The PDK used here is IHP SG13G2 with a modified .lib file: the timing, capacitance and power values were changed, while the .lef, .gds and wire RC files are unchanged. All results below are for the modified .lib, and differ from what the original PDK gives.

===== src/rtl/hazard_stall_ctrl_pkg.sv =====
// ---------------------------------------------------------------------------
// pipeline_pkg
// Shared pipeline types for the decode / hazard / execute slice.
//   MICROCODE_W, INST_DATA_W : field widths of a pipeline stage
//   MICROCODE_NOP            : all-zero microcode, i.e. a bubble
//   stage_t                  : one stage register {microcode, instruction_data}
//   STAGE_BUBBLE             : a bubble (no rs checks, no register write)
//   make_stage()             : packs the two fields into a stage_t
// ---------------------------------------------------------------------------
package pipeline_pkg;

    localparam int MICROCODE_W = 25;
    localparam int INST_DATA_W = 25;

    localparam logic [MICROCODE_W-1:0] MICROCODE_NOP = {MICROCODE_W{1'b0}};

    typedef struct packed {
        logic [MICROCODE_W-1:0] microcode;
        logic [INST_DATA_W-1:0] instruction_data;
    } stage_t;

    localparam stage_t STAGE_BUBBLE = '{
        microcode:        MICROCODE_NOP,
        instruction_data: {INST_DATA_W{1'b0}}
    };

    function automatic stage_t make_stage(
        input logic [MICROCODE_W-1:0] mc,
        input logic [INST_DATA_W-1:0] idata
    );
        stage_t st;
        st.microcode        = mc;
        st.instruction_data = idata;
        return st;
    endfunction

endpackage


===== src/rtl/hazard_stall_ctrl_if.sv =====
// ---------------------------------------------------------------------------
// hazard_stall_ctrl_if
// Decode -> hazard_stall_ctrl instruction handshake.
//   in_valid            : decode offers an instruction
//   in_ready            : hazard_stall_ctrl accepts (low while stalling)
//   in_microcode        : microcode of the offered instruction
//   in_instruction_data : rd/rs1/rs2/imm packing of the offered instruction
// Modports: master = decode side, slave = hazard_stall_ctrl side.
// ---------------------------------------------------------------------------
interface hazard_stall_ctrl_if import pipeline_pkg::*; ();

    logic                   in_valid;
    logic                   in_ready;
    logic [MICROCODE_W-1:0] in_microcode;
    logic [INST_DATA_W-1:0] in_instruction_data;

    modport master (
        output in_valid,
        output in_microcode,
        output in_instruction_data,
        input  in_ready
    );

    modport slave (
        input  in_valid,
        input  in_microcode,
        input  in_instruction_data,
        output in_ready
    );

endinterface


===== src/rtl/hazard_stall_ctrl_counter.sv =====
// ---------------------------------------------------------------------------
// hazard_stall_counter
// Stall-window counter for hazard_stall_ctrl.
//   clk, rst_n        : clock, async active-low reset
//   flush             : branch redirect, clears the window
//   data_dependency   : hazard flag from the detector
//   stall             : data_dependency | window open (combinational)
//   cnt_nz            : registered "window open" (counter nonzero)
//   stall_cycle_count : saturating count of stall edges
//                       (only with HAZARD_PERF_CNT_EN defined)
// A hazard seen with the window closed loads STALL_CYCLES-1; that edge is
// itself the first hold edge, so the window covers the remaining ones.
// ---------------------------------------------------------------------------
module hazard_stall_counter #(
    parameter int STALL_CYCLES = 3
) (
    input  logic        clk,
    input  logic        rst_n,
    input  logic        flush,
    input  logic        data_dependency,
    output logic        stall,
    output logic        cnt_nz
`ifdef HAZARD_PERF_CNT_EN
    ,
    output logic [15:0] stall_cycle_count
`endif
);

    localparam int CNT_W = $clog2(STALL_CYCLES + 1);
    localparam logic [CNT_W-1:0] CNT_LOAD = CNT_W'(STALL_CYCLES - 1);
    localparam logic [CNT_W-1:0] CNT_ZERO = {CNT_W{1'b0}};
    localparam logic [CNT_W-1:0] CNT_ONE  = CNT_W'(1);

    logic [CNT_W-1:0] cnt_r;
    logic [CNT_W-1:0] cnt_next_s;
    logic             cnt_nz_r;

    assign stall  = data_dependency | cnt_nz_r;
    assign cnt_nz = cnt_nz_r;

    // Next counter value: flush clears, hazard loads, otherwise count down.
    always_comb begin
        cnt_next_s = cnt_r;
        if (flush) begin
            cnt_next_s = CNT_ZERO;
        end else if (data_dependency && !cnt_nz_r) begin
            cnt_next_s = CNT_LOAD;
        end else if (cnt_nz_r) begin
            cnt_next_s = cnt_r - CNT_ONE;
        end else begin
            cnt_next_s = cnt_r;
        end
    end

    // Counter register and its registered nonzero flag.
    always_ff @(posedge clk or negedge rst_n) begin
        if (!rst_n) begin
            cnt_r    <= CNT_ZERO;
            cnt_nz_r <= 1'b0;
        end else begin
            cnt_r    <= cnt_next_s;
            cnt_nz_r <= (cnt_next_s != CNT_ZERO);
        end
    end

`ifdef HAZARD_PERF_CNT_EN
    logic [15:0] perf_r;

    // Saturating count of stall edges, cleared only by reset.
    always_ff @(posedge clk or negedge rst_n) begin
        if (!rst_n) begin
            perf_r <= 16'd0;
        end else if (stall && (perf_r != 16'hFFFF)) begin
            perf_r <= perf_r + 16'd1;
        end else begin
            perf_r <= perf_r;
        end
    end

    assign stall_cycle_count = perf_r;
`endif

endmodule


===== src/rtl/hazard_stall_ctrl.sv =====
// ---------------------------------------------------------------------------
// hazard_stall_ctrl
// Owns the s0..s3 pipeline registers and resolves read-after-write hazards.
// On a hazard s0 holds, s1 receives bubbles and s2/s3 keep draining until
// the stall window closes. Flush kills s0/s1 and closes the window.
//   clk, rst_n                  : clock, async active-low reset
//   dec (slave)                 : decode handshake (in_ready = ~stall)
//   flush                       : branch redirect
//   data_dependency             : hazard flag from the detector
//   microcode_s0..s3            : stage microcode registers
//   instruction_data_s0..s3     : stage instruction-data registers
//   currently_blocked           : registered, high while the window is open
//   stall_cycle_count           : only with HAZARD_PERF_CNT_EN defined
// Optional feature macro: HAZARD_PERF_CNT_EN.
// ---------------------------------------------------------------------------
module hazard_stall_ctrl import pipeline_pkg::*; #(
    parameter int STALL_CYCLES = 3
) (
    input  logic                   clk,
    input  logic                   rst_n,
    hazard_stall_ctrl_if.slave     dec,
    input  logic                   flush,
    input  logic                   data_dependency,
    output logic [MICROCODE_W-1:0] microcode_s0,
    output logic [MICROCODE_W-1:0] microcode_s1,
    output logic [MICROCODE_W-1:0] microcode_s2,
    output logic [MICROCODE_W-1:0] microcode_s3,
    output logic [INST_DATA_W-1:0] instruction_data_s0,
    output logic [INST_DATA_W-1:0] instruction_data_s1,
    output logic [INST_DATA_W-1:0] instruction_data_s2,
    output logic [INST_DATA_W-1:0] instruction_data_s3,
    output logic                   currently_blocked
`ifdef HAZARD_PERF_CNT_EN
    ,
    output logic [15:0]            stall_cycle_count
`endif
);

    logic   stall_s;
    logic   cnt_nz_s;
    stage_t s0_r, s1_r, s2_r, s3_r;
    stage_t s0_next_s, s1_next_s, s2_next_s, s3_next_s;

    hazard_stall_counter #(
        .STALL_CYCLES (STALL_CYCLES)
    ) u_counter (
        .clk               (clk),
        .rst_n             (rst_n),
        .flush             (flush),
        .data_dependency   (data_dependency),
        .stall             (stall_s),
        .cnt_nz            (cnt_nz_s)
`ifdef HAZARD_PERF_CNT_EN
        ,
        .stall_cycle_count (stall_cycle_count)
`endif
    );

    assign dec.in_ready      = ~stall_s;
    assign currently_blocked = cnt_nz_s;

    // Stage steering; s2/s3 always advance so the writer keeps draining.
    always_comb begin
        s3_next_s = s2_r;
        s2_next_s = s1_r;
        s1_next_s = STAGE_BUBBLE;
        s0_next_s = STAGE_BUBBLE;
        if (flush) begin
            // Accepted input (if any) is discarded on a redirect.
            s1_next_s = STAGE_BUBBLE;
            s0_next_s = STAGE_BUBBLE;
        end else if (stall_s) begin
            s1_next_s = STAGE_BUBBLE;
            s0_next_s = s0_r;
        end else if (dec.in_valid) begin
            s1_next_s = s0_r;
            s0_next_s = make_stage(dec.in_microcode, dec.in_instruction_data);
        end else begin
            s1_next_s = s0_r;
            s0_next_s = STAGE_BUBBLE;
        end
    end

    // Stage registers; reset fills the pipe with bubbles.
    always_ff @(posedge clk or negedge rst_n) begin
        if (!rst_n) begin
            s0_r <= STAGE_BUBBLE;
            s1_r <= STAGE_BUBBLE;
            s2_r <= STAGE_BUBBLE;
            s3_r <= STAGE_BUBBLE;
        end else begin
            s0_r <= s0_next_s;
            s1_r <= s1_next_s;
            s2_r <= s2_next_s;
            s3_r <= s3_next_s;
        end
    end

    assign microcode_s0        = s0_r.microcode;
    assign microcode_s1        = s1_r.microcode;
    assign microcode_s2        = s2_r.microcode;
    assign microcode_s3        = s3_r.microcode;
    assign instruction_data_s0 = s0_r.instruction_data;
    assign instruction_data_s1 = s1_r.instruction_data;
    assign instruction_data_s2 = s2_r.instruction_data;
    assign instruction_data_s3 = s3_r.instruction_data;

endmodule


===== src/flat_wrapper.sv =====
// flat-port wrapper written by rule: the top's interface ports become plain ports
module hazard_stall_ctrl_flat import pipeline_pkg::*;
#(
    parameter int STALL_CYCLES = 3
)
  (clk, rst_n, flush, data_dependency, microcode_s0, microcode_s1, microcode_s2, microcode_s3, instruction_data_s0, instruction_data_s1, instruction_data_s2, instruction_data_s3, currently_blocked, dec_in_valid, dec_in_microcode, dec_in_instruction_data, dec_in_ready);
  hazard_stall_ctrl_if dec_i ();
  input  logic clk;
  input  logic rst_n;
  input  logic flush;
  input  logic data_dependency;
  output logic [MICROCODE_W-1:0] microcode_s0;
  output logic [MICROCODE_W-1:0] microcode_s1;
  output logic [MICROCODE_W-1:0] microcode_s2;
  output logic [MICROCODE_W-1:0] microcode_s3;
  output logic [INST_DATA_W-1:0] instruction_data_s0;
  output logic [INST_DATA_W-1:0] instruction_data_s1;
  output logic [INST_DATA_W-1:0] instruction_data_s2;
  output logic [INST_DATA_W-1:0] instruction_data_s3;
  output logic currently_blocked;
  input wire logic [$bits(dec_i.in_valid)-1:0] dec_in_valid;
  input wire logic [$bits(dec_i.in_microcode)-1:0] dec_in_microcode;
  input wire logic [$bits(dec_i.in_instruction_data)-1:0] dec_in_instruction_data;
  output wire logic [$bits(dec_i.in_ready)-1:0] dec_in_ready;
  assign dec_i.in_valid = dec_in_valid;
  assign dec_i.in_microcode = dec_in_microcode;
  assign dec_i.in_instruction_data = dec_in_instruction_data;
  assign dec_in_ready = dec_i.in_ready;
  hazard_stall_ctrl #(.STALL_CYCLES(STALL_CYCLES)) u_core (.clk(clk), .rst_n(rst_n), .dec(dec_i), .flush(flush), .data_dependency(data_dependency), .microcode_s0(microcode_s0), .microcode_s1(microcode_s1), .microcode_s2(microcode_s2), .microcode_s3(microcode_s3), .instruction_data_s0(instruction_data_s0), .instruction_data_s1(instruction_data_s1), .instruction_data_s2(instruction_data_s2), .instruction_data_s3(instruction_data_s3), .currently_blocked(currently_blocked));
endmodule

===== config.mk =====
export PLATFORM = ihp-sg13g2
export DESIGN_NAME = hazard_stall_ctrl_flat
export DESIGN_NICKNAME = d
export VERILOG_FILES = /design/src/rtl/hazard_stall_ctrl_pkg.sv /design/src/rtl/hazard_stall_ctrl_if.sv /design/src/rtl/hazard_stall_ctrl_counter.sv /design/src/rtl/hazard_stall_ctrl.sv /design/src/flat_wrapper.sv
export SDC_FILE = /design/constraint.sdc
export NUM_CORES = 1
export LEC_CHECK = 0
export ABC_AREA = 1
export BUFFER_PORTS_ARGS = -buffer_cell sg13g2_buf_2
export CAP_MARGIN = 20
export CORE_MARGIN = 25
export CORE_UTILIZATION = 49
export DETAILED_ROUTE_END_ITERATION = 7
export LIB_FILES = /design/modified/sg13g2_stdcell_typ_1p20V_25C.lib
export PLACE_DENSITY = 0.81
export SKIP_CTS_REPAIR_TIMING = 1
export SLEW_MARGIN = 0
export SYNTH_ARGS = -nofsm -noshare
export SYNTH_HDL_FRONTEND = slang
export SYNTH_HIERARCHICAL = 1
export SYNTH_SLANG_ARGS = --single-unit

===== constraint.sdc =====
create_clock -name clk -period 1 [get_ports clk]
set_clock_uncertainty 0.05 [all_clocks]
set_input_delay 0.05 -clock clk [delete_from_list [all_inputs] [get_ports clk]]
set_output_delay 0.05 -clock clk [all_outputs]
set_load 0.005 [all_outputs]

===== ihp-sg13g2_excerpts/config.mk =====
# Some lines of ihp-sg13g2/config.mk
# A value set with ?= is a default, which the design's own settings replace.
export DONT_USE_CELLS += \
sg13g2_lgcp_1 \
sg13g2_sighold \
sg13g2_slgcp_1 \
sg13g2_dfrbp_2
export MIN_ROUTING_LAYER    ?= Metal2
export MAX_ROUTING_LAYER    ?= Metal5

===== ihp-sg13g2_excerpts/tech.lef =====
# Some lines of ihp-sg13g2/lef/sg13g2_tech.lef
LAYER Metal2
  TYPE ROUTING ;
  DIRECTION VERTICAL ;
  PITCH 0.48 ;
  WIDTH 0.20 ;
END Metal2
LAYER Metal3
  TYPE ROUTING ;
  DIRECTION HORIZONTAL ;
  PITCH 0.42 ;
  WIDTH 0.20 ;
END Metal3
LAYER Metal4
  TYPE ROUTING ;
  DIRECTION VERTICAL ;
  PITCH 0.48 ;
  WIDTH 0.20 ;
END Metal4
LAYER Metal5
  TYPE ROUTING ;
  DIRECTION HORIZONTAL ;
  PITCH 0.42 ;
  WIDTH 0.20 ;
END Metal5
# Some lines of ihp-sg13g2/lef/sg13g2_stdcell.lef
SITE CoreSite
  CLASS CORE ;
  SIZE 0.48 BY 3.78 ;
END CoreSite

===== ihp-sg13g2_excerpts/setRC.tcl =====
# Some lines of ihp-sg13g2/setRC.tcl
# kohm/um and pF/um, for estimates until the routed wires are extracted.
set_layer_rc -layer Metal2 -resistance 2.53519E-03 -capacitance 1.69121E-04
set_layer_rc -layer Metal3 -resistance 1.54329E-03 -capacitance 1.82832E-04
set_layer_rc -layer Metal4 -resistance 6.31424E-04 -capacitance 1.66454E-04
set_layer_rc -layer Metal5 -resistance 6.84051E-04 -capacitance 8.57431E-05
set_wire_rc -signal -resistance 2.07259E-03 -capacitance 1.73072E-04
set_wire_rc -clock -resistance 2.48603E-03 -capacitance 1.44812E-04

===== ihp-sg13g2_excerpts/modified/cells.lib =====
/* Modified .lib (not the original IHP SG13G2 values) */
/* An excerpt, not the whole library; the values are the modified ones that the flow read. Cells:
   for some kinds of gate, the type with the most instances after synthesis (run 1). Some cells of
   the worst setup path after layout (run 1) are included. Some of that path's arcs have their delay
   table, with only the index points near the path's slews and loads. The other tables are samples,
   cut to their first index points. Other cells, attributes and tables are omitted. */
/* /design/modified/sg13g2_stdcell_typ_1p20V_25C.lib (modified) */
library (sg13g2_stdcell_typ_1p20V_25C) {
  delay_model : table_lookup;
  capacitive_load_unit (1,pf);
  leakage_power_unit : "1pW";
  time_unit : "1ns";
  voltage_unit : "1V";
  input_threshold_pct_fall : 50;
  input_threshold_pct_rise : 50;
  nom_voltage : 1.2;
  output_threshold_pct_fall : 50;
  output_threshold_pct_rise : 50;
  slew_lower_threshold_pct_fall : 20;
  slew_lower_threshold_pct_rise : 20;
  slew_upper_threshold_pct_fall : 80;
  slew_upper_threshold_pct_rise : 80;
  power_lut_template (POWER_7x7ds1) {
    variable_1 : input_transition_time;
    variable_2 : total_output_net_capacitance;
  }
  lu_table_template (TIMING_DELAY_7x7ds1) {
    variable_1 : input_net_transition;
    variable_2 : total_output_net_capacitance;
  }
  power_lut_template (passive_POWER_7x1ds1) {
    variable_1 : input_transition_time;
  }
  cell (sg13g2_buf_1) {
    area : 7.2576;
    pin (X) {
      direction : "output";
      function : "A";
      max_capacitance : 0.3;
      timing () {
        related_pin : "A";
        timing_sense : positive_unate;
        timing_type : combinational;
        cell_rise (TIMING_DELAY_7x7ds1) {
          index_1 ("0.0186, 0.0966, 0.174");
          index_2 ("0.0234, 0.039, 0.0648");
          values ( \
            "0.069189, 0.0953346, 0.138491", \
            "0.0895368, 0.115725, 0.158814", \
            "0.102467, 0.128606, 0.171767" \
          );
        }
      }
    }
    pin (A) {
      direction : "input";
      capacitance : 0.00174281;
    }
  }
  cell (sg13g2_buf_2) {
    area : 9.072;
    cell_leakage_power : 194.253;
    pin (X) {
      direction : "output";
      function : "A";
      max_capacitance : 0.6;
    }
    pin (A) {
      direction : "input";
      capacitance : 0.00201683;
    }
  }
  cell (sg13g2_dfrbpq_1) {
    area : 48.9888;
    cell_leakage_power : 571.778;
    pin (Q) {
      direction : "output";
      function : "IQ";
      max_capacitance : 0.3;
      timing () {
        related_pin : "CLK";
        timing_sense : non_unate;
        timing_type : rising_edge;
        cell_fall (TIMING_DELAY_7x7ds1) {
          index_1 ("0.0186, 0.0966, 0.174");
          index_2 ("0.001, 0.0234");
          values ( \
            "0.157371, 0.2133", \
            "0.195732, 0.25179", \
            "0.221521, 0.277549" \
          );
        }
      }
    }
    pin (CLK) {
      direction : "input";
      capacitance : 0.00243732;
      internal_power () {
        rise_power (passive_POWER_7x1ds1) {
          index_1 ("0.0186, 0.0966, 0.174");
          values ( \
            "0.00729089, 0.00703593, 0.00705335" \
          );
        }
      }
    }
    pin (D) {
      direction : "input";
      capacitance : 0.00124927;
    }
    pin (RESET_B) {
      direction : "input";
      capacitance : 0.00447626;
    }
    ff (IQ,IQN) {
      clear : "RESET_B'";
      clocked_on : "CLK";
      next_state : "D";
    }
  }
  cell (sg13g2_inv_1) {
    area : 5.4432;
    cell_leakage_power : 38.432;
    pin (Y) {
      direction : "output";
      function : "!(A)";
      max_capacitance : 0.3;
    }
    pin (A) {
      direction : "input";
      capacitance : 0.00298215;
    }
  }
  cell (sg13g2_inv_4) {
    area : 10.8864;
    pin (Y) {
      direction : "output";
      function : "!(A)";
      max_capacitance : 1.2;
      timing () {
        related_pin : "A";
        timing_sense : negative_unate;
        timing_type : combinational;
        cell_rise (TIMING_DELAY_7x7ds1) {
          index_1 ("0.0186, 0.0966, 0.174");
          index_2 ("0.001, 0.0936");
          values ( \
            "0.0135351, 0.0683718", \
            "0.0251635, 0.102727", \
            "0.0307564, 0.129875" \
          );
        }
      }
    }
    pin (A) {
      direction : "input";
      capacitance : 0.0116699;
    }
  }
  cell (sg13g2_nand2_2) {
    area : 10.8864;
    cell_leakage_power : 120.446;
    pin (Y) {
      direction : "output";
      function : "!(A*B)";
      max_capacitance : 0.6;
      internal_power () {
        related_pin : "B";
        rise_power (POWER_7x7ds1) {
          index_1 ("0.0186, 0.0966, 0.174");
          index_2 ("0.001, 0.0468, 0.078");
          values ( \
            "0.00226418, 0.0024599, 0.00242633", \
            "0.00209896, 0.00229875, 0.0023233", \
            "0.00225648, 0.00225439, 0.00228663" \
          );
        }
      }
    }
    pin (A) {
      direction : "input";
      capacitance : 0.00408188;
    }
    pin (B) {
      direction : "input";
      capacitance : 0.00417058;
    }
  }
  cell (sg13g2_nand3_1) {
    area : 9.072;
    pin (Y) {
      direction : "output";
      function : "!(A*B*C)";
      max_capacitance : 0.3;
      timing () {
        related_pin : "A";
        timing_sense : negative_unate;
        timing_type : combinational;
        cell_fall (TIMING_DELAY_7x7ds1) {
          index_1 ("0.0186, 0.0966");
          index_2 ("0.001, 0.0234");
          values ( \
            "0.0390973, 0.160416", \
            "0.0617843, 0.193202" \
          );
        }
      }
    }
    pin (A) {
      direction : "input";
      capacitance : 0.00210223;
    }
    pin (B) {
      direction : "input";
      capacitance : 0.00219693;
    }
    pin (C) {
      direction : "input";
      capacitance : 0.00217479;
    }
  }
  cell (sg13g2_nor2_2) {
    area : 10.8864;
    pin (Y) {
      direction : "output";
      function : "!(A+B)";
      max_capacitance : 0.3;
      timing () {
        related_pin : "A";
        timing_sense : negative_unate;
        timing_type : combinational;
        cell_rise (TIMING_DELAY_7x7ds1) {
          index_1 ("0.0966, 0.174");
          index_2 ("0.001, 0.0234");
          values ( \
            "0.0470461, 0.102674", \
            "0.0559428, 0.120548" \
          );
        }
      }
    }
    pin (A) {
      direction : "input";
      capacitance : 0.00464266;
    }
    pin (B) {
      direction : "input";
      capacitance : 0.00448346;
    }
  }
  cell (sg13g2_nor2b_1) {
    area : 9.072;
    cell_leakage_power : 136.771;
    pin (Y) {
      direction : "output";
      function : "!(A+!B_N)";
      max_capacitance : 0.3;
      internal_power () {
        related_pin : "B_N";
        rise_power (POWER_7x7ds1) {
          index_1 ("0.0186, 0.0966");
          index_2 ("0.001, 0.0234");
          values ( \
            "0.00279414, 0.00290125", \
            "0.00273034, 0.00286744" \
          );
        }
      }
    }
    pin (A) {
      direction : "input";
      capacitance : 0.00233878;
    }
    pin (B_N) {
      direction : "input";
      capacitance : 0.00181274;
    }
  }
  cell (sg13g2_o21ai_1) {
    area : 9.072;
    cell_leakage_power : 144.37;
    pin (Y) {
      direction : "output";
      function : "!((A1+A2)*B1)";
      max_capacitance : 0.3;
      timing () {
        related_pin : "A1";
        timing_sense : negative_unate;
        timing_type : combinational;
        cell_rise (TIMING_DELAY_7x7ds1) {
          index_1 ("0.0186, 0.0966, 0.174");
          index_2 ("0.001, 0.0234, 0.039");
          values ( \
            "0.0427786, 0.143121, 0.21183", \
            "0.0610229, 0.16386, 0.23275", \
            "0.0728858, 0.18161, 0.250751" \
          );
        }
      }
    }
    pin (A1) {
      direction : "input";
      capacitance : 0.00330412;
    }
    pin (A2) {
      direction : "input";
      capacitance : 0.00327379;
    }
    pin (B1) {
      direction : "input";
      capacitance : 0.00314544;
    }
  }
}

# results with the modified .lib
**The excerpt's cells in the synthesized netlist (run 1)**

Cells by type:

| cell type | count | area (um^2) |
|---|---|---|
| dfrbpq_1 | 203 | 9944.7 |
| nand2_2 | 103 | 1121.3 |
| nor2b_1 | 51 | 462.7 |
| nand3_1 | 50 | 453.6 |
| buf_2 | 11 | 99.8 |
| buf_1 | 6 | 43.5 |
| inv_1 | 4 | 21.8 |
| nor2_2 | 3 | 32.7 |
| o21ai_1 | 3 | 27.2 |
| inv_4 | 2 | 21.8 |
| types not in the excerpt (5) | 9 | 150.6 |
| all cells | 445 | 12379.7 |

**Slew, load and delay along the final worst setup path (run 1)**

With extracted wires. A load is pins plus wire; the timer also models wire resistance, so a delay can differ from the table's value at that load.

- Path type: reg-to-reg
- Launch clock arrival: 0.1463 ns

Arcs:

| cell type | arc | transitions | wire delay to the input (ns) | input transition (ns) | fanout | load (pF) | cell delay (ns) |
|---|---|---|---|---|---|---|---|
| dfrbpq_1 | CLK to Q | rise to fall | 0.0000 | 0.0137 | 3 | 0.0202 | 0.2025 |
| inv_4 | A to Y | fall to rise | 0.0003 | 0.0709 | 4 | 0.0172 | 0.0336 |
| nand2b_1 | B to Y | rise to fall | 0.0001 | 0.0267 | 2 | 0.0175 | 0.0985 |
| nor2_2 | A to Y | fall to rise | 0.0001 | 0.0983 | 3 | 0.0117 | 0.0739 |
| buf_1 | A to X | rise to rise | 0.0000 | 0.0523 | 8 | 0.0370 | 0.1004 |
| buf_1 | A to X | rise to rise | 0.0007 | 0.0937 | 8 | 0.0305 | 0.1005 |
| nand3_1 | A to Y | rise to fall | 0.0003 | 0.0782 | 1 | 0.0089 | 0.1022 |
| nand2_2 | A to Y | fall to rise | 0.0001 | 0.0900 | 1 | 0.0064 | 0.0425 |

- Arrival: 0.9021 ns
- Data required time: 0.9757 ns
- Slack: 0.0735 ns

# results with the modified .lib
==> flow_summary.rst, run 1 <==
.. list-table::
   :header-rows: 1

   * - Metric
     - Value
   * - Status
     - finished with violations
   * - Violations in the final reports
     - hold timing
   * - Post-DP HPWL
     - 22120 um
   * - Setup-failing EPs final
     - 0
   * - Metal3 layer usage reported by global route
     - 11.55%
   * - Hold WS
     - -0.006294 ns
   * - Number of distinct library cells after synthesis
     - 15
   * - Net Sw Frac
     - 17.22%
   * - F_max
     - 1079 MHz
   * - Average via count per standard cell
     - 5.490
   * - Clk Tree Root Cell
     - sg13g2_buf_8
   * - GR Util Metal4
     - 0%
   * - Commonest cells after routing, fill and taps aside
     - sg13g2_buf_2 (263), sg13g2_dfrbpq_1 (203), sg13g2_nand2_2 (103)
   * - Worst Max-Slew Pin Slew
     - 0.1232 ns
   * - Post-route antenna net violation count
     - 0
   * - Final critical path time including I/O delays and setup
     - 0.9265 ns
   * - PortBufs
     - 256
   * - Post-route core utilization
     - 70.00%
   * - Aggregate global routing overflow
     - 0
   * - Tap Cells
     - 0
   * - Placed Cells
     - 752
   * - Endpoints failing hold
     - 2
   * - Period utilization
     - 92.65%
   * - Initial drt markers
     - 246
   * - Core outline area
     - 0.02455 mm^2
   * - Largest fanout of any net on the critical path
     - 8
   * - Number of standard cells after synthesis
     - 445
   * - Post-synthesis cell area
     - 0.01238 mm^2
   * - Combinational group share of total power
     - 7.2%
   * - Clock latency at the later pin of the worst-skew pair
     - 0.15 ns
   * - Worst rel slew slack
     - 95.09%
   * - GRT Total Usage
     - 7.961%
   * - Count of clock tree sinks
     - 203
   * - Metal2 Track Usage GR
     - 21.35%
   * - Most congested layer reported by global routing
     - Metal2
   * - Routed length on Metal4
     - 494 um
   * - Total CTS buffers
     - 31
   * - Per-instance average area after synthesis
     - 27.82 um^2
   * - Category of the critical setup timing path
     - reg -> reg
   * - Clock power frac
     - 42.8%
   * - Global-route wire length before repair
     - 39590 um
   * - Row Count
     - 41
   * - Sequential fraction of design power
     - 50.1%
   * - Final Instance Count excl. Fillers
     - 833
   * - Post-DR wirelength/cell
     - 33.65 um
   * - Area added between synthesis and finish
     - 38.81%
   * - Pins over their slew limit
     - 0
   * - Class of the worst hold path
     - in -> reg
   * - Net count, final
     - 887
   * - Internal
     - 12.77 mW
   * - Count of unresolved DRC violations after routing
     - 0
   * - Combined area of the multi-input logic cells
     - 0.002123 mm^2
   * - Number of warnings reported in the yosys synthesis log
     - 5
   * - CTS HTree Levels
     - 2
   * - Worst Setup End Kind
     - register
   * - P per Cell Area
     - 897.4 mW/mm^2
   * - Inserted Diodes
     - 0
   * - Total I/O pin count
     - 257
   * - Endpoint arrival time on the critical path
     - 0.90 ns
   * - Clock input transition at the sequential cells of the worst setup and hold paths
     - 0.01 ns
   * - Pin count of the biggest net entering global routing
     - 9
   * - Max clock buf depth
     - 3
   * - Register area
     - 0.009945 mm^2
   * - Die Span Y
     - 209.0 um
   * - Detailed-routed wire length on Metal3
     - 10960 um
   * - Wirelength, routed
     - 28030 um
   * - Startpoint Class
     - register
   * - Max cap viols
     - 0
   * - Most common cell after layout, fill and taps aside
     - sg13g2_buf_2
   * - Number of iterations in the first detailed-routing pass
     - 4
   * - Die area
     - 0.04366 mm^2
   * - Maximum resistive drop on vdd
     - 0.009083 V
   * - Unrepaired setup endpoints after global routing
     - false
   * - Pins over their fanout limit
     - 0
   * - Worst EP required
     - 0.98 ns
   * - Die X-Extent
     - 209.0 um
   * - Sum Neg Setup Slack
     - 0 ns
   * - TritonCTS clock tree
     - built
   * - Via count
     - 4573
   * - Flip-flop and latch count after synthesis
     - 203
   * - Total nets after synthesis
     - 500
   * - Number of antenna violations at the first check in global routing
     - 0
   * - Sequential element share of the synthesized area
     - 80.33%
   * - Fraction of layout cells with a size suffix above 1
     - 48.74%
   * - Starting utilization of the core area
     - 50.43%
   * - Leakage power of the design
     - 530.8 nW
   * - Global placer's final weighted congestion
     - 0.5855
   * - Fill cell instance count of the final layout
     - 995
   * - Routed length on Metal2
     - 16570 um
   * - Total net switching power
     - 2.656 mW
   * - Number of global-route vias before repair
     - 4649
cell usage after synthesis:
library cell     count  area share (%)
sg13g2_nand3_1      50             3.7
sg13g2_nand2_2     103             9.1
sg13g2_nand2b_1      1           0.073
sg13g2_buf_2        11            0.81
sg13g2_dfrbpq_1    203              80
sg13g2_o21ai_1       3            0.22
sg13g2_buf_1         6            0.35
sg13g2_inv_4         2            0.18
sg13g2_inv_2         1           0.059
sg13g2_nor3_1        1           0.073
sg13g2_buf_8         5            0.95
sg13g2_inv_1         4            0.18
sg13g2_nor2b_1      51             3.7
sg13g2_nor2_1        1           0.059
sg13g2_nor2_2        3            0.26
worst max-delay path, stage by stage (launching register included):
cell and delay, ns:
sg13g2_dfrbpq_1 0.20, sg13g2_inv_4 0.03, sg13g2_nand2b_1 0.10, sg13g2_nor2_2 0.07, sg13g2_buf_1 0.10, sg13g2_buf_1 0.10, sg13g2_nand3_1 0.10, sg13g2_nand2_2 0.04
routing by layer:
metal,up-vias,part of all wire [%]
Metal1,2360,-
Metal2,2152,59
Metal3,61,39
Metal4,0,1.8
Metal5,-,0
power by group through the flow:
| stage | clock network (mW) | registers [mW] | logic, mW |
|---|---|---|---|
| floorplan | 0 | 7.74 | 0.424 |
| detailed placement | 0 | 7.76 | 0.987 |
| global route | 6.97 | 7.75 | 1.22 |
| CTS | 6.68 | 7.73 | 0.994 |
| finish | 6.59 | 7.72 | 1.10 |
| global placement | 0 | 7.74 | 0.947 |
flip-flops by register name, indices dropped and copies added (netlist names):
signal and cells:
u_core/microcode_s3 25, u_core/microcode_s2 25, u_core/instruction_data_s2 25, u_core/microcode_s0 25, u_core/instruction_data_s1 25, u_core/u_counter/cnt_r 2
u_core/instruction_data_s0 25, u_core/microcode_s1 25, u_core/u_counter/cnt_nz 1, u_core/instruction_data_s3 25
layout make-up:
class,count,share of cell area [%]
Inverter,7,0.2956
Sequential cell,203,57.87
Multi-Input combinational cell,213,12.35
Timing Repair Buffer,376,21.14
Clock buffer,34,8.341
worst paths after layout:
kind | start | endpoint | slack, ns | depth (start not counted)
max | u_core/u_counter/cnt_nz$_DFF_PN0_ | u_core/microcode_s0[9]$_DFFE_PN0P_ | 0.07 | 7
min | dec_in_microcode[23] | u_core/microcode_s0[23]$_DFFE_PN0P_ | -0.006 | 3
max reg2reg | u_core/u_counter/cnt_nz$_DFF_PN0_ | u_core/microcode_s0[9]$_DFFE_PN0P_ | 0.07 | 7
min reg2reg | u_core/instruction_data_s1[7]$_DFF_PN0_ | u_core/instruction_data_s2[7]$_DFF_PN0_ | 0.15 | 0
max in group asynchronous | rst_n | u_core/instruction_data_s3[12]$_DFF_PN0_ | 0.48 | 4
min in group asynchronous | rst_n | u_core/microcode_s3[17]$_DFF_PN0_ | 0.05 | 1
cell families (layout without fill, tap and decap cells):
| group | count (synthesis) | after routing | share of synthesized area [%] |
|---|---|---|---|
| AOI/OAI and AO/OA | 3 | 3 | 0.2198 |
| buffers and inverters | 29 | 417 | 2.521 |
| DFF | 203 | 203 | 80.33 |
| and+or+nand+nor | 210 | 210 | 16.93 |
stage by stage:
stage	instance area [um^2]	worst slack, ns	total power, mW
after global routing	17180	0.006666	15.94
after CTS	16420	0.08512	15.40
final	17180	0.07352	15.42
after global placement	14980	0.1529	8.682
after floorplan	12380	0.2770	8.161
after detailed placement	14980	0.09132	8.743
No activity file was read; power rests on OpenSTA's default activity.
==> run 2: changes to the inputs <==
--- a/config.mk
+++ b/config.mk
@@ -5,14 +5,14 @@
 export SDC_FILE = /design/constraint.sdc
 export NUM_CORES = 1
 export LEC_CHECK = 0
-export ABC_AREA = 1
+export ABC_AREA = 0
 export BUFFER_PORTS_ARGS = -buffer_cell sg13g2_buf_2
 export CAP_MARGIN = 20
 export CORE_MARGIN = 25
 export CORE_UTILIZATION = 49
 export DETAILED_ROUTE_END_ITERATION = 7
 export LIB_FILES = /design/modified/sg13g2_stdcell_typ_1p20V_25C.lib
-export PLACE_DENSITY = 0.81
+export PLACE_DENSITY_LB_ADDON = 0.1
 export SKIP_CTS_REPAIR_TIMING = 1
 export SLEW_MARGIN = 0
 export SYNTH_ARGS = -nofsm -noshare
# results with the modified .lib
==> run 2 against run 1 <==
  * The run now ends clean
  * Total power fell by 5.4%
  * Register-to-register slack improved by 0.03 ns
  * Maximum frequency rose by 3.0%
  * Clock-buffer cell count did not move
  * Setup slack improved by 0.027 ns
  * Global-route usage barely moved
  * Non-clock buffer count fell by 40
  * Largest power group unchanged
==> flow_summary.rst, run 2 <==
.. list-table::
   :header-rows: 1

   * - Metric
     - Value
   * - Most numerous cell types in the synthesized netlist
     - sg13g2_dfrbpq_1 (203), sg13g2_and2_1 (51), sg13g2_nand2_1 (51), sg13g2_a21oi_1 (50), sg13g2_nand3b_1 (50)
   * - Count of clock tree sinks
     - 203 (unchanged)
   * - Worst EP required
     - 0.96 ns (-0.02 ns)
   * - Sequential fraction of design power
     - 51.1% (+1.0 points)
   * - Aggregate global routing overflow
     - 0 (unchanged)
   * - Die Span Y
     - 208.5 um (-0.21%)
   * - Endpoint arrival time on the critical path
     - 0.86 ns (-0.04 ns)
   * - Wirelength, routed
     - 27080 um (-3.4%)
   * - Unrepaired setup endpoints after global routing
     - false
   * - Cell depth of the worst min-delay path
     - 3 (unchanged)
   * - Endpoints failing hold
     - 0 (-2)
   * - Total net switching power
     - 2.275 mW (-14%)
   * - Combinational group share of total power
     - 3.8% (-3.4 points)
   * - PortBufs
     - 256 (unchanged)
   * - Worst slack after detailed placement
     - 0.09848 ns (+0.007157 ns)
   * - Top cell type by total area after synthesis
     - sg13g2_dfrbpq_1
   * - Number of antenna violations at the first check in global routing
     - 0 (unchanged)
   * - Maximum single-stage delay on the critical path
     - 0.21 ns (about the same)
   * - Top cells by area, synth
     - sg13g2_dfrbpq_1 (81%), sg13g2_nand3b_1 (5.2%), sg13g2_and2_1 (3.8%)
   * - Post-DR wirelength/cell
     - 34.41 um (+2.3%)
   * - Total I/O pin count
     - 257 (unchanged)
   * - Leakage power of the design
     - 535.6 nW (+0.91%)
   * - Startpoint Class
     - register
   * - Setup WS post-layout
     - 0.1009 ns (+0.02740 ns)
   * - Number of warnings reported in the yosys synthesis log
     - 5 (unchanged)
   * - Total power
     - 14.60 mW (-5.4%)
   * - Net count, final
     - 841 (-5.2%)
   * - Status
     - completed
   * - Worst Max-Slew Pin Slew
     - 0.1232 ns (-0.00005984 ns)
   * - Initial drt markers
     - 213 (-13%)
   * - Number of distinct library cells after synthesis
     - 18 (+3)
   * - Number of global-route vias before repair
     - 4683 (+0.73%)
   * - Predominant post-synthesis flop cell
     - sg13g2_dfrbpq_1
   * - Setup-failing EPs final
     - 0 (unchanged)
   * - P per Cell Area
     - 890.3 mW/mm^2 (-0.80%)
   * - Area added between synthesis and finish
     - 33.18%
   * - CTS HTree Levels
     - 2 (unchanged)
   * - Pins over their fanout limit
     - 0 (unchanged)
   * - Sequential element share of the synthesized area
     - 80.78% (+0.45 points)
   * - Sum Neg Setup Slack
     - 0 ns (unchanged)
   * - Row Count
     - 41 (unchanged)
   * - Number of iterations in the first detailed-routing pass
     - 6 (+2)
   * - Average via count per standard cell
     - 5.601 (+2.0%)
   * - Post-route antenna net violation count
     - 0 (unchanged)
   * - Hold WS
     - 0.003054 ns (+0.009349 ns)
   * - Die area
     - 0.04347 mm^2 (-0.43%)
   * - Clk Tree Root Cell
     - sg13g2_buf_8
   * - Pins over their slew limit
     - 0 (unchanged)
   * - GRT Total Usage
     - 7.968% (about the same)
   * - Core outline area
     - 0.02447 mm^2 (-0.30%)
   * - TritonCTS clock tree
     - built
   * - Post-route core utilization
     - 66.99% (-3.0 points)
   * - Post-synthesis cell area
     - 0.01231 mm^2 (-0.56%)
   * - Inserted Diodes
     - 0 (unchanged)
   * - Per-instance average area after synthesis
     - 27.66 um^2 (-0.56%)
   * - Worst Setup End Kind
     - register
   * - Area share of the largest cell type after synthesis
     - 80.78% (+0.45 points)
   * - Pin count of the biggest net entering global routing
     - 9 (unchanged)
   * - Worst rel slew slack
     - 95.09% (about the same)
   * - Max clock buf depth
     - 3 (unchanged)
   * - Period utilization
     - 89.91% (-2.7 points)
   * - Clock latency at the later pin of the worst-skew pair
     - 0.15 ns (about the same)
   * - Die X-Extent
     - 208.5 um (-0.21%)
   * - Commonest cells after routing, fill and taps aside
     - sg13g2_buf_2 (262), sg13g2_dfrbpq_1 (202), sg13g2_buf_1 (68)
   * - Post-route cell area
     - 0.01639 mm^2 (-4.6%)
   * - F_max
     - 1112 MHz (+3.0%)
   * - Critical Path, Cell by Cell
     - or2_1, buf_1, buf_1, buf_1, nand3b_1, a21oi_1
   * - Total nets after synthesis
     - 500 (unchanged)
   * - Depth of the most critical reg-to-reg path
     - 6 (-1)
   * - Placed Cells
     - 747 (-0.66%)
   * - Category of the critical setup timing path
     - reg -> reg
   * - Clock power frac
     - 45.2% (+2.4 points)
   * - Number of standard cells after synthesis
     - 445 (unchanged)
   * - Tap Cells
     - 0 (unchanged)
   * - Class of the worst hold path
     - in -> reg
   * - Net Sw Frac
     - 15.59% (-1.6 points)
   * - Clock input transition at the sequential cells of the worst setup and hold paths
     - 0.01 ns (about the same)
   * - Final Instance Count excl. Fillers
     - 787 (-5.5%)
   * - Final critical path time including I/O delays and setup
     - 0.8991 ns (-0.02740 ns)
   * - Internal
     - 12.32 mW (-3.5%)
   * - Via count
     - 4408 (-3.6%)
   * - Total CTS buffers
     - 31 (unchanged)
   * - Largest fanout of any net on the critical path
     - 8 (unchanged)
   * - Global placer's final weighted congestion
     - 0.5683 (-2.9%)
   * - Most common cell after layout, fill and taps aside
     - sg13g2_buf_2
   * - Most repeated library cell on the critical path
     - sg13g2_buf_1
   * - Max cap viols
     - 0 (unchanged)
   * - Maximum resistive drop on vdd
     - 0.01275 V (+40%)
   * - Top-count cell post-synth
     - sg13g2_dfrbpq_1
   * - Post-DP HPWL
     - 21760 um (-1.6%)
   * - Flip-flop and latch count after synthesis
     - 203 (unchanged)
   * - Fraction of layout cells with a size suffix above 1
     - 37.99% (-11 points)
   * - Placed instance area
     - 0.01486 mm^2 (-0.81%)
   * - Count of unresolved DRC violations after routing
     - 0 (unchanged)
   * - Global-route wire length before repair
     - 38400 um (-3.0%)
   * - Starting utilization of the core area
     - 50.30% (-0.13 points)
   * - CP max-delay cell
     - sg13g2_dfrbpq_2
## run 2: cell count changes after synthesis, moves of 6 or more
cell             before  now
sg13g2_buf_1          6   12
sg13g2_nand2_1        0   51
sg13g2_nand3_1       50    0
sg13g2_a21oi_1        0   50
sg13g2_and2_1         0   51
sg13g2_nand3b_1       0   50
sg13g2_nand2_2      103    0
sg13g2_nor2b_1       51    0
## run 2: cells by family after synthesis
kind of cell	after synthesis	synth area share, %
buffers and inverters	29	2.638
muxes	1	0.1474
AOI/OAI and AO/OA	50	3.685
and+or+nand+nor	161	12.63
DFF	203	80.78
xor gates and xnor gates	1	0.1179
## run 2: worst paths after layout
kind | from | endpoint | slack (ns)
min | dec_in_microcode[14] | u_core/microcode_s0[14]$_DFFE_PN0P_ | 0.003
min reg2reg | u_core/microcode_s1[7]$_DFF_PN0_ | u_core/microcode_s2[7]$_DFF_PN0_ | 0.15
min in group asynchronous | rst_n | u_core/instruction_data_s1[6]$_DFF_PN0_ | 0.03
max reg2reg | u_core/u_counter/cnt_nz$_DFF_PN0_ | u_core/microcode_s0[12]$_DFFE_PN0P_ | 0.10
max in group asynchronous | rst_n | u_core/instruction_data_s3[10]$_DFF_PN0_ | 0.50
max | u_core/u_counter/cnt_nz$_DFF_PN0_ | u_core/microcode_s0[12]$_DFFE_PN0P_ | 0.10
## run 2: critical path: cells and delay by family (launching register included)
family          cells  cell delay (ns)
flops               1             0.21
simple gates        2             0.20
compound gates      1             0.09
buf+inv             3             0.21
## run 2: power groups by stage
stage | logic (mW) | clock network [mW] | registers (mW)
global route | 0.616 | 6.94 | 7.46
global placement | 0.526 | 0 | 7.48
detailed placement | 0.543 | 0 | 7.49
finish | 0.551 | 6.59 | 7.45
floorplan | 0.192 | 0 | 7.48
CTS | 0.547 | 6.68 | 7.45
## run 2: final cells by class
class	count	area, um^2
clock buffers	34	1433
multi-input cells	213	2041
inverters	1	5.443
flip-flops and latches	203	9947
repair buffers	336	2968
fillers	1083	8080
## run 2: metal layers
| metal | part of all wire, % | vias up | track usage (%) | wire, um |
|---|---|---|---|---|
| Metal5 | 0 | - | 0 | 0 |
| Metal3 | 43 | 54 | 12.06 | 11640 |
| Metal2 | 55 | 2031 | 20.43 | 14980 |
| Metal4 | 1.7 | 0 | 0.3381 | 463 |
| Metal1 | - | 2323 | - | - |
==> run 3: changes to the inputs <==
--- a/config.mk
+++ b/config.mk
@@ -5,11 +5,12 @@
 export SDC_FILE = /design/constraint.sdc
 export NUM_CORES = 1
 export LEC_CHECK = 0
-export ABC_AREA = 0
+export ABC_AREA = 1
 export BUFFER_PORTS_ARGS = -buffer_cell sg13g2_buf_2
 export CAP_MARGIN = 20
 export CORE_MARGIN = 25
 export CORE_UTILIZATION = 49
+export CTS_CLUSTER_DIAMETER = 30
 export DETAILED_ROUTE_END_ITERATION = 7
 export LIB_FILES = /design/modified/sg13g2_stdcell_typ_1p20V_25C.lib
 export PLACE_DENSITY_LB_ADDON = 0.1
# results with the modified .lib
==> run 3 against run 2 <==
  * First-iteration DRC count is 44% higher
  * Via count is 6.1% higher
  * Maximum frequency is 0.18% higher
  * Total power rose by 43%
  * Utilization rose by 9.6 points
  * Setup slack better by 0.0016 ns
  * Register-to-register slack is essentially flat
  * Routed wire length grew 7.0%
  * Cell area increased by 15%
  * Die area up 0.43%
  * Critical endpoint is now u_core/microcode_s0[11]$_DFFE_PN0P_
  * Highest routed layer unchanged
==> flow_summary.rst, run 3 (synthesis gave the netlist of run 1 again) <==
.. list-table::
   :header-rows: 1

   * - Metric
     - Value
   * - Pin count of the biggest net entering global routing
     - 9 (unchanged)
   * - Category of the critical setup timing path
     - reg -> reg
   * - Via count
     - 4679 (+6.1%)
   * - Maximum single-stage delay on the critical path
     - 0.21 ns (about the same)
   * - Total net switching power
     - 3.544 mW (+56%)
   * - Fill cell instance count of the final layout
     - 859 (-21%)
   * - Leakage power of the design
     - 509.9 nW (-4.8%)
   * - Global-route wire length before repair
     - 39920 um (+4.0%)
   * - F_max
     - 1114 MHz (+0.18%)
   * - GRT Total Usage
     - 8.163% (+0.19 points)
   * - Class of the worst hold path
     - in -> reg
   * - Combinational group share of total power
     - 5.3% (+1.5 points)
   * - Aggregate global routing overflow
     - 0 (unchanged)
   * - Clk Tree Root Cell
     - sg13g2_buf_8
   * - Area added between synthesis and finish
     - 51.94%
   * - CP max-delay cell
     - sg13g2_dfrbpq_1
   * - Routed length on Metal4
     - 485 um (+4.8%)
   * - Most common cell after layout, fill and taps aside
     - sg13g2_buf_2
   * - Clock power frac
     - 57.7% (+13 points)
   * - Core outline area
     - 0.02455 mm^2 (+0.30%)
   * - Endpoint arrival time on the critical path
     - 0.88 ns (+0.02 ns)
   * - Count of unresolved DRC violations after routing
     - 0 (unchanged)
   * - Number of antenna violations at the first check in global routing
     - 0 (unchanged)
   * - Post-route antenna net violation count
     - 0 (unchanged)
   * - Clock latency at the later pin of the worst-skew pair
     - 0.15 ns (about the same)
   * - Worst Max-Slew Pin Slew
     - 0.1308 ns (+0.007666 ns)
   * - Fraction of layout cells with a size suffix above 1
     - 52.18% (+14 points)
   * - Register area
     - 0.009945 mm^2 (about the same)
   * - Inserted Diodes
     - 0 (unchanged)
   * - Initial drt markers
     - 306 (+44%)
   * - Startpoint Class
     - register
   * - Sequential fraction of design power
     - 36.9% (-14 points)
   * - Max clock buf depth
     - 3 (unchanged)
   * - Total CTS buffers
     - 56 (+81%)
   * - Die X-Extent
     - 209.0 um (+0.21%)
   * - Combined area of the multi-input logic cells
     - 0.002123 mm^2 (+4.0%)
   * - Post-DR wirelength/cell
     - 32.45 um (-5.7%)
   * - P per Cell Area
     - 1112 mW/mm^2 (+25%)
   * - Worst rel slew slack
     - 94.78% (-0.31 points)
   * - Endpoints failing hold
     - 0 (unchanged)
   * - PortBufs
     - 256 (unchanged)
   * - Most repeated library cell on the critical path
     - sg13g2_buf_1
   * - Net count, final
     - 916 (+8.9%)
   * - Row Count
     - 41 (unchanged)
   * - Worst Setup End Kind
     - register
   * - Internal
     - 17.37 mW (+41%)
   * - Max cap viols
     - 0 (unchanged)
   * - Maximum resistive drop on vdd
     - 0.009477 V (-26%)
   * - TritonCTS clock tree
     - built
   * - Pins over their fanout limit
     - 0 (unchanged)
   * - Worst slack after detailed placement
     - 0.08486 ns (-0.01362 ns)
   * - Period utilization
     - 89.74% (-0.16 points)
   * - Setup-failing EPs final
     - 0 (unchanged)
   * - Clock input transition at the sequential cells of the worst setup and hold paths
     - 0.01 ns (about the same)
   * - Detailed-routed wire length on Metal3
     - 12060 um (+3.6%)
   * - Top routing layer in use
     - Metal4
   * - Setup WS post-layout
     - 0.1026 ns (+0.001644 ns)
   * - Largest fanout of any net on the critical path
     - 8 (unchanged)
   * - Net Sw Frac
     - 16.95% (+1.4 points)
   * - Starting utilization of the core area
     - 50.43% (+0.13 points)
   * - Die Span Y
     - 209.0 um (+0.21%)
   * - Critical Path, Cell by Cell
     - inv_4, nand2b_1, nor2_2, buf_1, buf_1, nand3_1, nand2_2
   * - Global placer's final weighted congestion
     - 0.6002 (+5.6%)
   * - Final critical path time including I/O delays and setup
     - 0.8974 ns (-0.001644 ns)
   * - Count of clock tree sinks
     - 203 (unchanged)
   * - Sum Neg Setup Slack
     - 0 ns (unchanged)
   * - Total I/O pin count
     - 257 (unchanged)
   * - Pins over their slew limit
     - 0 (unchanged)
   * - Worst EP required
     - 0.99 ns (+0.03 ns)
   * - Number of global-route vias before repair
     - 4858 (+3.7%)
   * - Post-DP HPWL
     - 21540 um (-1.0%)
   * - Routed length on Metal2
     - 16430 um (+9.7%)
   * - Unrepaired setup endpoints after global routing
     - false
   * - Tap Cells
     - 0 (unchanged)
   * - Number of iterations in the first detailed-routing pass
     - 4 (-2)
   * - Status
     - completed
   * - Total power
     - 20.92 mW (+43%)
   * - CTS HTree Levels
     - 3 (+1)
   * - Average via count per standard cell
     - 5.240 (-6.5%)
   * - Commonest cells after routing, fill and taps aside
     - sg13g2_buf_2 (267), sg13g2_dfrbpq_1 (203), sg13g2_nand2_2 (103)
   * - Wirelength, routed
     - 28980 um (+7.0%)
   * - Die area
     - 0.04366 mm^2 (+0.43%)
run 3: changes by cell type in the layout (fill, tap and decap cells not counted), moves of 5 or more:
cell / previous run / this run
sg13g2_a21oi_1: 50 / 0
sg13g2_nand3b_1: 50 / 0
sg13g2_buf_1: 68 / 63
sg13g2_buf_2: 262 / 267
sg13g2_buf_16: 29 / 54
sg13g2_inv_4: 0 / 9
sg13g2_nand3_1: 0 / 50
sg13g2_and2_1: 51 / 0
sg13g2_nand2_2: 0 / 103
sg13g2_nor2b_1: 0 / 51
sg13g2_buf_8: 5 / 15
sg13g2_nand2_1: 51 / 0
sg13g2_inv_2: 0 / 13
sg13g2_dlygate4sd3_1: 6 / 50
run 3: worst max-delay path: cells and delay by family (launching register included):
kind	cells	cell delay, ns
and+or+nand+nor	4	0.30
DFF	1	0.21
buffers and inverters	3	0.23
run 3: power groups by stage:
stage	combinational [mW]	clock (mW)	sequential, mW
CTS	1.00	12.2	7.73
detailed placement	0.992	0	7.75
global placement	0.968	0	7.74
global route	1.24	12.6	7.76
floorplan	0.424	0	7.74
finish	1.11	12.1	7.73
run 3: final cells by class:
type	instances	share of cell area [%]
clock buffer	71	15.06
timing repair buffer	380	19.65
multi-input combinational	213	11.29
clock inverter	19	0.8681
sequential	203	52.87
inverter	7	0.2701
run 3: layer usage:
metal	vias up	GRT usage [%]
Metal2	2147	20.51
Metal5	-	0
Metal1	2475	-
Metal3	57	12.73
Metal4	0	0.2556
run 3: path summary, 6_finish.rpt:
path / start / to / slack [ns] / cells after the start
max: u_core/u_counter/cnt_nz$_DFF_PN0_ / u_core/microcode_s0[11]$_DFFE_PN0P_ / 0.10 / 7
min: dec_in_valid / u_core/instruction_data_s0[21]$_DFFE_PN0P_ / 0.01 / 3
max reg2reg: u_core/u_counter/cnt_nz$_DFF_PN0_ / u_core/microcode_s0[11]$_DFFE_PN0P_ / 0.10 / 7
min reg2reg: u_core/microcode_s2[19]$_DFF_PN0_ / u_core/microcode_s3[19]$_DFF_PN0_ / 0.15 / 0
max in group asynchronous: rst_n / u_core/instruction_data_s3[15]$_DFF_PN0_ / 0.49 / 4
min in group asynchronous: rst_n / u_core/microcode_s2[8]$_DFF_PN0_ / 0.03 / 1
run 3: stage by stage:
| step | cells | hold slack, ns | utilization, % | area (um^2) |
|---|---|---|---|---|
| final | 893 | 0.01013 | 76.62 | 18810 |
| after global routing | 893 | 0.01159 | 76.62 | 18810 |
| after CTS | 843 | -0.03607 | 73.30 | 17990 |
| after detailed placement | 753 | 0.1343 | 61.09 | 15000 |
| after global placement | 753 | 0.1305 | 61.09 | 15000 |
| after floorplan | 445 | 0.09252 | - | 12380 |
